## src/rtl/othello_turn_ctrl.sv

```systemverilog
// Othello turn controller: repaints the board, accepts moves or passes,
// sequences board detect/write cycles and tracks the side to play.
module othello_turn_ctrl #(
  parameter int DETECT_CYCLES = 8,
  parameter int WRITE_CYCLES  = 8
) (
  input  logic       clock,
  input  logic       resetn,
  input  logic       move_valid,
  input  logic [2:0] move_x,
  input  logic [2:0] move_y,
  input  logic       pass_req,
  input  logic       plot_ready,
  input  logic [7:0] dir,
  input  logic [1:0] q,
  output logic       move_ready,
  output logic       detecten,
  output logic       writeen,
  output logic [2:0] x,
  output logic [2:0] y,
  output logic [1:0] side,
  output logic       move_ok,
  output logic       move_bad,
  output logic       plot_valid,
  output logic [7:0] plot_x,
  output logic [6:0] plot_y,
  output logic [1:0] plot_colour,
  output logic       game_over
);

  typedef enum logic [2:0] {
    S_DRAW, S_IDLE, S_DETECT, S_EVAL, S_WRITE, S_SWITCH
  } state_t;

  localparam int CW = 16;
  localparam logic [CW-1:0] DET_LAST = CW'(DETECT_CYCLES - 1);
  localparam logic [CW-1:0] WR_LAST  = CW'(WRITE_CYCLES - 1);

  state_t          r_state;
  state_t          w_next;
  logic [5:0]      r_idx;
  logic [CW-1:0]   r_cnt;
  logic [1:0]      r_side;
  logic [1:0]      r_pass_cnt;
  logic            r_game_over;
  logic [2:0]      r_lx;
  logic [2:0]      r_ly;
  logic            w_plot_acc;
  logic            w_move_go;
  logic            w_pass_go;
  logic            w_cnt_done;
  logic [2:0]      w_x;
  logic [2:0]      w_y;

  assign w_plot_acc = (r_state == S_DRAW) && plot_ready;
  assign w_move_go  = (r_state == S_IDLE) && move_valid && !r_game_over;
  assign w_pass_go  = (r_state == S_IDLE) && pass_req && !move_valid && !r_game_over;
  assign w_cnt_done = ((r_state == S_DETECT) && (r_cnt == DET_LAST)) ||
                      ((r_state == S_WRITE)  && (r_cnt == WR_LAST));

  always_ff @(posedge clock or negedge resetn) begin
    if (!resetn) r_state <= S_DRAW;
    else         r_state <= w_next;
  end

  always_comb begin
    w_next = r_state;
    case (r_state)
      S_DRAW:   if (w_plot_acc && (r_idx == 6'd63)) w_next = S_IDLE;
      S_IDLE:   if (w_move_go) w_next = S_DETECT;
      S_DETECT: if (w_cnt_done) w_next = S_EVAL;
      S_EVAL:   w_next = (dir != 8'd0) ? S_WRITE : S_IDLE;
      S_WRITE:  if (w_cnt_done) w_next = S_SWITCH;
      S_SWITCH: w_next = S_DRAW;
      default:  w_next = S_DRAW;
    endcase
  end

  // idx wraps 63->0 on the final accept, so every sweep starts from cell 0
  always_ff @(posedge clock or negedge resetn) begin
    if (!resetn) begin
      r_idx       <= '0;
      r_cnt       <= '0;
      r_side      <= 2'd3;
      r_pass_cnt  <= '0;
      r_game_over <= 1'b0;
      r_lx        <= '0;
      r_ly        <= '0;
    end else begin
      if (w_plot_acc) r_idx <= r_idx + 6'd1;
      if ((r_state == S_DETECT) || (r_state == S_WRITE))
        r_cnt <= w_cnt_done ? '0 : r_cnt + CW'(1);
      if (w_move_go) begin
        r_lx <= move_x;
        r_ly <= move_y;
      end
      if (w_pass_go) begin
        r_side[0]  <= ~r_side[0];
        r_pass_cnt <= r_pass_cnt + 2'd1;
        if (r_pass_cnt == 2'd1) r_game_over <= 1'b1;
      end
      if (r_state == S_SWITCH) begin
        r_side[0]  <= ~r_side[0];
        r_pass_cnt <= '0;
      end
    end
  end

  // plot_valid is masked by resetn so nothing is offered while held in reset
  always_comb begin
    move_ready = (r_state == S_IDLE);
    detecten   = (r_state == S_DETECT);
    writeen    = (r_state == S_WRITE);
    plot_valid = (r_state == S_DRAW) && resetn;
    move_ok    = (r_state == S_SWITCH);
    move_bad   = (r_state == S_EVAL) && (dir == 8'd0);
    if (r_state == S_DRAW) begin
      w_x = r_idx[2:0];
      w_y = r_idx[5:3];
    end else begin
      w_x = r_lx;
      w_y = r_ly;
    end
  end

  assign x           = w_x;
  assign y           = w_y;
  assign side        = r_side;
  assign game_over   = r_game_over;
  assign plot_colour = q;
  assign plot_x      = (8'(w_x) * 8'd13) + 8'd9;
  assign plot_y      = (7'(w_y) * 7'd13) + 7'd9;

endmodule

```

## config.mk

```make
export PLATFORM = asap7
export DESIGN_NAME = othello_turn_ctrl
export DESIGN_NICKNAME = d
export VERILOG_FILES = /design/src/rtl/othello_turn_ctrl.sv
export SDC_FILE = /design/constraint.sdc
export NUM_CORES = 1
export LEC_CHECK = 0
export ABC_CLOCK_PERIOD_IN_PS = 310
export BUFFER_PORTS_ARGS = -buffer_cell BUFx2_ASAP7_75t_R
export CAP_MARGIN = 20
export CORE_ASPECT_RATIO = 1.2
export CORE_MARGIN = 1
export CORE_UTILIZATION = 30
export CORNER = TC
export CTS_CLUSTER_DIAMETER = 8
export DETAILED_ROUTE_END_ITERATION = 10
export PLACE_DENSITY = 0.58
export SETUP_SLACK_MARGIN = 40.0
export SYNTH_ARGS = -nofsm -noshare
export SYNTH_HDL_FRONTEND = slang
export SYNTH_SLANG_ARGS = --single-unit
```

## constraint.sdc

```tcl
# times in ps, capacitances in fF
create_clock -name clock -period 310 [get_ports clock]
set_input_delay 15.5 -clock clock [delete_from_list [all_inputs] [get_ports clock]]
set_output_delay 15.5 -clock clock [all_outputs]
set_load 0.5 [all_outputs]
```

After elaboration in Yosys (flattened, before gate mapping). Cells that the tools add are included.

Output and inout port bits: 32. Bits in latches: 0. Input port bits: 21. Memory bits (read-only): 0. Memories kept: 0. Word-level logic and storage cells: 62. Bits in writable memories: 0. Flip-flop bits (word level): 35.

Equality and inequality tests: 12. Mux-type cells: 13. Div/mod/pow operators: 0. Magnitude comparators: 0. Shifts and indexed selects: 0. Add/subtract/negate cells: 5. Bitwise operators: 1. Reductions and logical operators: 21. Multipliers: 2.

Operators by type and width (number): two-way mux 3 bit (7); adder 16 x 1 -> 16 bit, second input constant (1); == test 16 x 3 -> 1 bit, second input constant (1); two-way mux 16 bit (1); case mux 3 bit (5 select lines) (1); multiplier 3 x 4 -> 7 bit, second input constant (2); logical AND 1 bit (11); adder 7 x 4 -> 8 bit, second input constant (1); zero test 8 bit (1); inequality test 2 x 1 -> 1 bit, second input constant (4); nonzero test 8 bit (1); adder 7 x 4 -> 7 bit, second input constant (1); adder 6 x 1 -> 6 bit, second input constant (1); == test 3 x 2 -> 1 bit, second input constant (2); == test 3 bit, second input constant (2); == test 6 bit, second input constant (1); two-way mux 2 bit (2); AND reduction 4 bit (1); == test 3 x 1 -> 1 bit, second input constant (1); zero test 3 bit (1); adder 2 x 1 -> 2 bit, second input constant (1); == test 2 x 1 -> 1 bit, second input constant (1); zero test 1 bit (2); logical OR 1 bit (2); other kinds (4) (5).

Depth between registers and ports, before layout. Gate-level depths: netlist (run 1).

Word-level depth: 6. Mapped depth: 6. Mapped depth without buffers: 4.

Worst setup path before layout (run 1). OpenSTA, ideal clock, no wires.

Path kind: register to register. Start: reg r_cnt[1]. End: reg r_cnt[8]. Setup time: 18.9 ps. Cell stages (with the launch flop): 6. Period minus slack after synthesis: 274.9 ps. Path buffers: 1. Required time: 291.1 ps. Path slack: 35.1 ps. Data arrival time: 256.0 ps. Cell sequence: DFFASRHQNx1 OR4x1 OR3x1 BUFx6f OR5x1 XOR2x2.

Cells in the longest elaborated chain, start to end: 4. Elaborated cells on any way between the ends: 6. Classes of those cells: 1 x add/sub; 1 x eq/ne; 1 x mux; 3 x reduce/logical.

RTL lines: from (decl) (RTL line 42) `logic [CW-1:0] r_cnt;`; from (signal assigned) (RTL line 92) `r_cnt <= w_cnt_done ? '0 : r_cnt + CW'(1);`; branches (longest 3 deep; another with adder 16 x 1 -> 16 bit); two-way mux 16 bit (*) (RTL line 92).

Every way passes the cells marked *. A chain may end at the register's enable or synchronous reset.

Final worst setup path (run 1).
Start: reg r_state[1]. End: out plot_y[2].

Cells in the longest elaborated chain, start to end: 4.

RTL lines: from (decl) (RTL line 39) `state_t r_state;`; from (signal assigned) (RTL line 63) `else r_state <= w_next;`; zero test 3 bit (RTL line 117) `if (r_state == S_DRAW) begin`; two-way mux 3 bit (RTL line 117); multiplier 3 x 4 -> 7 bit (RTL line 132) `assign plot_y = (7'(w_y) * 7'd13) + 7'd9;`; adder 7 x 4 -> 7 bit (RTL line 132); to (decl) (RTL line 26) `output logic [6:0] plot_y,`.

Every way passes these cells.

==> results.json, run 1 <==
{
  "crit_path_start": "r_state[1]",
  "startpoint_type": "flop",
  "grt_max_degree": 25,
  "end_kind": "output pin",
  "numCtsBuffers": 5,
  "routed-via-count": 2313,
  "slew_headroom_pct": 66.5,
  "min_path_type": "primary input to flop",
  "syn-cell-area_um2": 30.4,
  "hold_start": "plot_ready",
  "skew_ps": 3.51,
  "period_needed_ps": 308,
  "clock_latency_ps": 55,
  "drc": 0,
  "vdd_drop_max_v": 0.00824,
  "initial_core_util_pct": 30.9,
  "ys_ff_latch": 35,
  "place.gp.congestion": 0.528,
  "synth_seq_area_share_pct": 43.6,
  "swShare_pct": 33.4,
  "rsz0062_at_grt": "yes",
  "yosysWarnings": 1,
  "dpl.cell_count": 359,
  "power.net_switching_w": 0.000355,
  "worst_path_largest_cell_delay_ps": 73,
  "area_growth_pct": 43.1,
  "reg2reg_depth": 7,
  "finalWirelength_um": 634,
  "drv_cap": 0,
  "nets": 348,
  "viasPerCell": 5.67,
  "pre_cts_ws_ps": 13.1,
  "post_drt_wl_per_cell_um": 1.55,
  "yosysUniqueCellTypes": 34,
  "grt_overflow": 0,
  "globalRouteTotalUtil_pct": 5.31,
  "path_class": "flop to output pin",
  "clkPwrFrac_pct": 9.1,
  "cts.sinks": 35,
  "crit_chain": "BUFx6f -> NAND3x2 -> AOI21x1 -> AND2x2 -> XNOR2x2 -> BUFx3",
  "crit_fanout": 8,
  "combPwrFrac_pct": 69.8,
  "cts.reportedPaths.clkPinSlew_ps": 22,
  "grt_pass1_vias": 2294,
  "core.rowCount": 40,
  "cp.required_ps": 295,
  "powerDensity_mw_per_mm2": 24400,
  "rr_endpoint": "r_cnt[7]",
  "tritoncts": "built",
  "p_int_w": 0.000707,
  "syn_avg_cell_area_um2": 0.154,
  "io_buffer_count": 46,
  "setup_viol": 0,
  "max_freq_mhz": 3250,
  "hold_violations": 0,
  "die_x_um": 11.2,
  "htree_levels": 2,
  "diodes": 0,
  "crit_end": "plot_y[2]",
  "yosys.area.top_type": "DFFASRHQNx1",
  "ios": 53,
  "yosys-top-cells-area": "DFFASRHQNx1, XOR2x2, XNOR2x2",
  "cp.arrival_ps": 292,
  "core-area_um2": 98.6,
  "yosys.area.top_type_share_pct": 43.6,
  "dpl.hpwl_um": 442,
  "drv_slew": 0,
  "run_status": "finished clean",
  "drt_iter0_drc": 28,
  "min_path_cells": 4,
  "fill_cells": 517,
  "fin_ws_ps": 2.16,
  "synthCells": 198,
  "stdcell_count": 408,
  "cts-root-buf": "BUFx4",
  "worstReg2RegStart": "r_state[1]",
  "grt_pass1_wl_mm": 1.00,
  "die_area_um2": 146,
  "seq_power_share_pct": 21.1,
  "die_h_um": 13.0,
  "dr.pass1.iters": 2,
  "place_area_um2": 37.7,
  "cts.path.max_buffers": 2,
  "layout-drive-gt1-share_pct": 54.9,
  "tightest_slew_ps": 107,
  "ant_nets": 0,
  "finalInstanceArea_um2": 43.6,
  "ff2ff_setup_slack_ps": 7,
  "fin_crit_sh_pct": 99.3,
  "crit_slowest_cell": "DFFASRHQNx1",
  "p_leak_nw": 34.3
}
## worst max-delay path: cells and delay by family (launching register included)
| kind | cells | cell delay (ps) |
|---|---|---|
| AOI/OAI and AO/OA | 1 | 33 |
| xor gates and xnor gates | 1 | 28 |
| buffers and inverters | 2 | 43 |
| DFF | 1 | 73 |
| and+or+nand+nor | 2 | 58 |
## cell usage after synthesis
library cell  instances
DFFASRHQNx1          35
TIELOx1               1
XOR2x2               17
NAND2x1              10
NAND3x1               1
AOI211x1              1
NAND3x2               1
AND2x2                7
XNOR2x1               2
AO21x1                6
INVx2                 1
AND4x1                7
AND3x1                5
OR4x2                 1
OR5x1                 6
BUFx3                 4
AND5x1                1
NOR2x1                4
TIEHIx1               1
AOI21x1               3
XNOR2x2              10
NOR3x1                3
INVx1                17
BUFx6f                1
AND4x2                2
OR2x2                 4
OR3x1                11
OA21x2               14
BUFx2                 6
OAI21x1               3
BUFx4f                1
OA211x2               1
OR4x1                 9
OA22x2                2
## sequential cells by signal, summed over array words and instances, names as in the netlist
name	flops
r_pass_cnt	2
r_cnt	16
r_idx	6
r_ly	3
r_lx	3
r_state	3
game_over	1
side	1
## placed cells by master (no fill, tap or decap), types with 5 or more instances in the layout
master and count:
AND2x2 6, AND4x1 7, BUFx2 37, BUFx3 50, BUFx4 5, BUFx6f 12, DFFASRHQNx1 35, INVx1 12
NAND2x1 9, OA21x2 14, OR3x1 9, OR4x1 9, OR5x1 6, TIEHIx1 36, XNOR2x2 10, XOR2x2 17
## power by group through the flow
stage                     Sequential [W]  Clock (W)  Combinational [W]
after floorplan                 0.000226          0           0.000394
after global placement          0.000232          0           0.000554
after detailed placement        0.000233          0           0.000559
after CTS                       0.000226  0.0000996           0.000697
after global routing            0.000228   0.000104           0.000775
final                           0.000224  0.0000967           0.000741
## metal layers
| metal | part of all wire (%) | wire (um) | global-route usage [%] |
|---|---|---|---|
| M3 | 53 | 337 | 11.9 |
| M7 | 0 | 0 | 0 |
| M4 | 7.1 | 45 | 1.92 |
| M5 | 4.1 | 26 | 1.82 |
| M2 | 35 | 224 | 10.1 |
| M6 | 0 | 0 | 0.0436 |
## worst min-delay path by stage
stage	to
after floorplan	side[0]
after global placement	plot_colour[0]
after detailed placement	plot_colour[0]
after CTS	r_idx[0]
after global routing	r_idx[0]
final	r_idx[0]
## metrics by stage
step,hold slack (ps),setup TNS (ps),power (W),utilization (%)
floorplan,-11.2,0,0.000620,-
global placement,31.0,0,0.000786,38.3
detailed placement,31.0,0,0.000792,38.3
CTS,2.45,-19.5,0.00102,43.0
global route,2.91,-29.1,0.00111,44.2
finish,2.35,0,0.00106,44.2
## layout make-up
class	count	area (um^2)	area share (%)
Inverter	18	0.991	2.28
Clock buffer	8	0.933	2.14
Multi-Input combinational cell	132	15.7	36.0
Sequential cell	35	13.3	30.5
Timing Repair Buffer	98	8.75	20.1
Tap cell	80	2.33	5.35
Tie cell	37	1.62	3.71
## cells by family (layout without fill, tap and decap cells)
logic type	after synthesis	after routing	share of synthesized area, %
buffers and inverters	30	124	6.08
other	2	37	0.287
AND/OR/NAND/NOR	72	73	24.0
XOR/XNOR	29	29	15.4
AO/OA/AOI/OAI	30	30	10.6
flip-flops	35	35	43.6
## what timing repair did
action / 4_1_cts / 5_1_grt
hold endpoints to repair: 30 / 0
resized for setup: 48 / 11
pin swaps: 32 / 34
setup buffers: 16 / 9
hold buffers: 15 / 0
setup endpoints to repair: 43 / 43
cloned: 1 / 0
Note: power is estimated with default switching activity, not from simulation.
==> run 2: changes to the inputs <==
--- a/config.mk
+++ b/config.mk
@@ -5,6 +5,7 @@
 export SDC_FILE = /design/constraint.sdc
 export NUM_CORES = 1
 export LEC_CHECK = 0
+export ABC_AREA = 1
 export ABC_CLOCK_PERIOD_IN_PS = 310
 export BUFFER_PORTS_ARGS = -buffer_cell BUFx2_ASAP7_75t_R
 export CAP_MARGIN = 20
@@ -14,7 +15,7 @@
 export CORNER = TC
 export CTS_CLUSTER_DIAMETER = 8
 export DETAILED_ROUTE_END_ITERATION = 10
-export PLACE_DENSITY = 0.58
+export PLACE_DENSITY = 0.57
 export SETUP_SLACK_MARGIN = 40.0
 export SYNTH_ARGS = -nofsm -noshare
 export SYNTH_HDL_FRONTEND = slang
==> constraint.sdc (replaced) <==
# times in ps, capacitances in fF
create_clock -name clock -period 310 [get_ports clock]
set_input_delay 0 -clock clock [delete_from_list [all_inputs] [get_ports clock]]
set_output_delay 0 -clock clock [all_outputs]
set_load 0.5 [all_outputs]
==> run 2 against run 1 <==
Maximum frequency is 4.4% higher. Largest power group unchanged. Sequential share of layout area down 2.2 points. Final cell count rose by 16%. Power shrank 27%. Flip-flop and latch count unchanged.
==> results.json, run 2 <==
{
  "die_x_um": 11.8,
  "crit_chain": "AND3x4 -> BUFx6f -> OAI21x1 -> XNOR2x2 -> OAI21x1 -> BUFx2",
  "numCtsBuffers": 5,
  "syn-cell-area_um2": 34.7,
  "p_leak_nw": 36.2,
  "crit_fanout": 6,
  "skew_ps": 3.54,
  "crit_buf_inv": 2,
  "io_buffer_count": 46,
  "dpl.hpwl_um": 503,
  "rsz0062_at_grt": "yes",
  "clock_latency_ps": 56,
  "ios": 53,
  "place_area_um2": 41.2,
  "reg.largest.list": "r_cnt (16), r_idx (6)",
  "crit_slowest_cell": "DFFASRHQNx1",
  "largest_reg_flops": 16,
  "cts-root-buf": "BUFx4",
  "utilization_pct": 41.4,
  "period_needed_ps": 295,
  "drv_slew": 0,
  "synth_comb_area_leader": "simple AND/OR/NAND/NOR gates",
  "path_class": "flop to output pin",
  "fin_setup_tns_ps": 0,
  "synth.most_common_cell": "DFFASRHQNx1",
  "largest_register": "r_cnt",
  "yosys.area_share.simple_pct": 29.7,
  "yosysUniqueCellTypes": 30,
  "cts.path.max_buffers": 2,
  "vdd_drop_max_v": 0.00606,
  "ant_nets": 0,
  "grt_pass1_vias": 2441,
  "nets": 408,
  "place.gp.congestion": 0.508,
  "tightest_slew_ps": 110,
  "yosys.area.top_type": "DFFASRHQNx1",
  "ff2ff_setup_slack_ps": 35,
  "ys_ff_latch": 35,
  "synth_fa_ha_area_share_pct": 0,
  "pre_cts_ws_ps": 21.5,
  "ys.flop_type": "DFFASRHQNx1",
  "core.rowCount": 43,
  "cts.reportedPaths.clkPinSlew_ps": 23,
  "drt_iter0_drc": 29,
  "slew_headroom_pct": 65.7,
  "post_drt_wl_per_cell_um": 1.38,
  "fill_cells": 633,
  "die_h_um": 13.8,
  "regArea_um2": 13.3,
  "run_status": "finished clean",
  "synthTopCellsByCount": "DFFASRHQNx1, INVx1, NAND2x1",
  "hold_violations": 0,
  "yosys.area.top_type_share_pct": 38.2,
  "tritoncts": "built",
  "globalRouteTotalUtil_pct": 5.02,
  "multi_input_area_um2": 19.0,
  "synth_xor_xnor_area_share_pct": 9.71,
  "core-area_um2": 113,
  "grt_max_degree": 25,
  "die_area_um2": 163,
  "max_freq_mhz": 3390,
  "end_kind": "output pin",
  "synthCells": 257,
  "final_common_cell": "BUFx2",
  "critPathTopFamily": "flip-flops",
  "async_reset_ff_share_pct": 100,
  "finalInstanceArea_um2": 47.0,
  "initial_core_util_pct": 30.6,
  "drv_cap": 0,
  "mostFrequentLayoutCells": "BUFx2, TIEHIx1, DFFASRHQNx1",
  "fin_crit_sh_pct": 95.1,
  "syn_avg_cell_area_um2": 0.135,
  "cp.arrival_ps": 295,
  "fin_ws_ps": 15.1,
  "cp.required_ps": 310,
  "layout-drive-gt1-share_pct": 41.5,
  "cts.sinks": 35,
  "drc": 0,
  "dr.pass1.iters": 2,
  "synth_seq_area_share_pct": 38.2,
  "viasPerCell": 5.23,
  "grt_overflow": 0,
  "worst_path_largest_cell_delay_ps": 77,
  "crit_path_frequent_cell": "OAI21x1",
  "diodes": 0,
  "synth-compound-area-share_pct": 13.5,
  "yosys-top-cells-area": "DFFASRHQNx1, NAND2x1, NOR2x1",
  "powerDensity_mw_per_mm2": 16500,
  "finalWirelength_um": 656,
  "min_path_type": "primary input to output pin",
  "setup_viol": 0,
  "grt_pass1_wl_mm": 1.07,
  "area_growth_pct": 35.5,
  "htree_levels": 2,
  "startpoint_type": "flop",
  "routed-via-count": 2477,
  "yosysWarnings": 1
}
[run 2: changes by cell type in the layout (fill, tap and decap cells not counted), moves of 10 or more]
cell and change:
NAND2x1 +22, OAI21x1 +12, BUFx3 -24, INVx1 +17, NOR2x1 +26, OA21x2 -10, BUFx2 +30
[run 2: path summary, 6_finish.rpt]
kind | startpoint | end | cells after the start
max | r_state[0] | plot_x[5] | 6
min | q[1] | plot_colour[1] | 0
max reg2reg | r_state[1] | r_cnt[6] | 8
min reg2reg | r_pass_cnt[0] | r_pass_cnt[0] | 1
max in group asynchronous | resetn | side[0] | 5
min in group asynchronous | resetn | r_idx[0] | 5
[run 2: through the flow]
step | std cells | total power, W | hold WS (ps)
final | 474 | 0.000778 | 0.0105
after global routing | 474 | 0.000812 | 0.0149
after CTS | 467 | 0.000747 | 0.0104
after detailed placement | 415 | 0.000600 | 0.0104
after global placement | 415 | 0.000596 | 0.0104
after floorplan | 292 | 0.000514 | -26.7
[run 2: layout make-up]
type,instances,share of cell area (%)
inverter,40,4.28
tap,86,5.33
clock buffer,5,1.09
clock inverter,3,0.496
multi-input combinational,170,40.4
timing repair buffer,98,16.8
sequential,35,28.2
tie,37,3.44
[run 2: layer usage]
| metal | wire length, um | vias to the layer above | global-route usage, % |
|---|---|---|---|
| M6 | 0 | 0 | 0 |
| M5 | 27 | 0 | 1.99 |
| M4 | 43 | 32 | 1.48 |
| M7 | 0 | - | 0 |
| M1 | - | 1019 | - |
| M3 | 346 | 87 | 10.8 |
| M2 | 238 | 1339 | 10.1 |
[run 2: worst register-to-register path, delay by kind of cell (launching register included)]
family                 cells  stage delay [ps]
AND/OR/NAND/NOR            3               84
flip-flops                 1               74
buffers and inverters      4               85
AO/OA/AOI/OAI              1               15
[run 2: logic make-up after synthesis]
family	Yosys count
AOI/OAI and AO/OA	43
xor gates and xnor gates	21
buffers and inverters	51
DFF	35
other	2
and+or+nand+nor	105
[run 2: where the power goes]
part / internal (W) / total (W) / switching [W]
combinational: 0.000265 / 0.000508 / 0.000243
clock: 0.0000333 / 0.0000813 / 0.0000480
sequential: 0.000150 / 0.000188 / 0.0000375
total: 0.000449 / 0.000778 / 0.000329
[run 2: what timing repair did]
action / 4_1_cts / 5_1_grt
resized for setup: 9 / 18
setup endpoints to repair: 28 / 35
pin swaps: 6 / 8
cloned: 1 / 0
hold buffers: 27 / 0
hold endpoints to repair: 32 / 0
setup buffers: 16 / 7
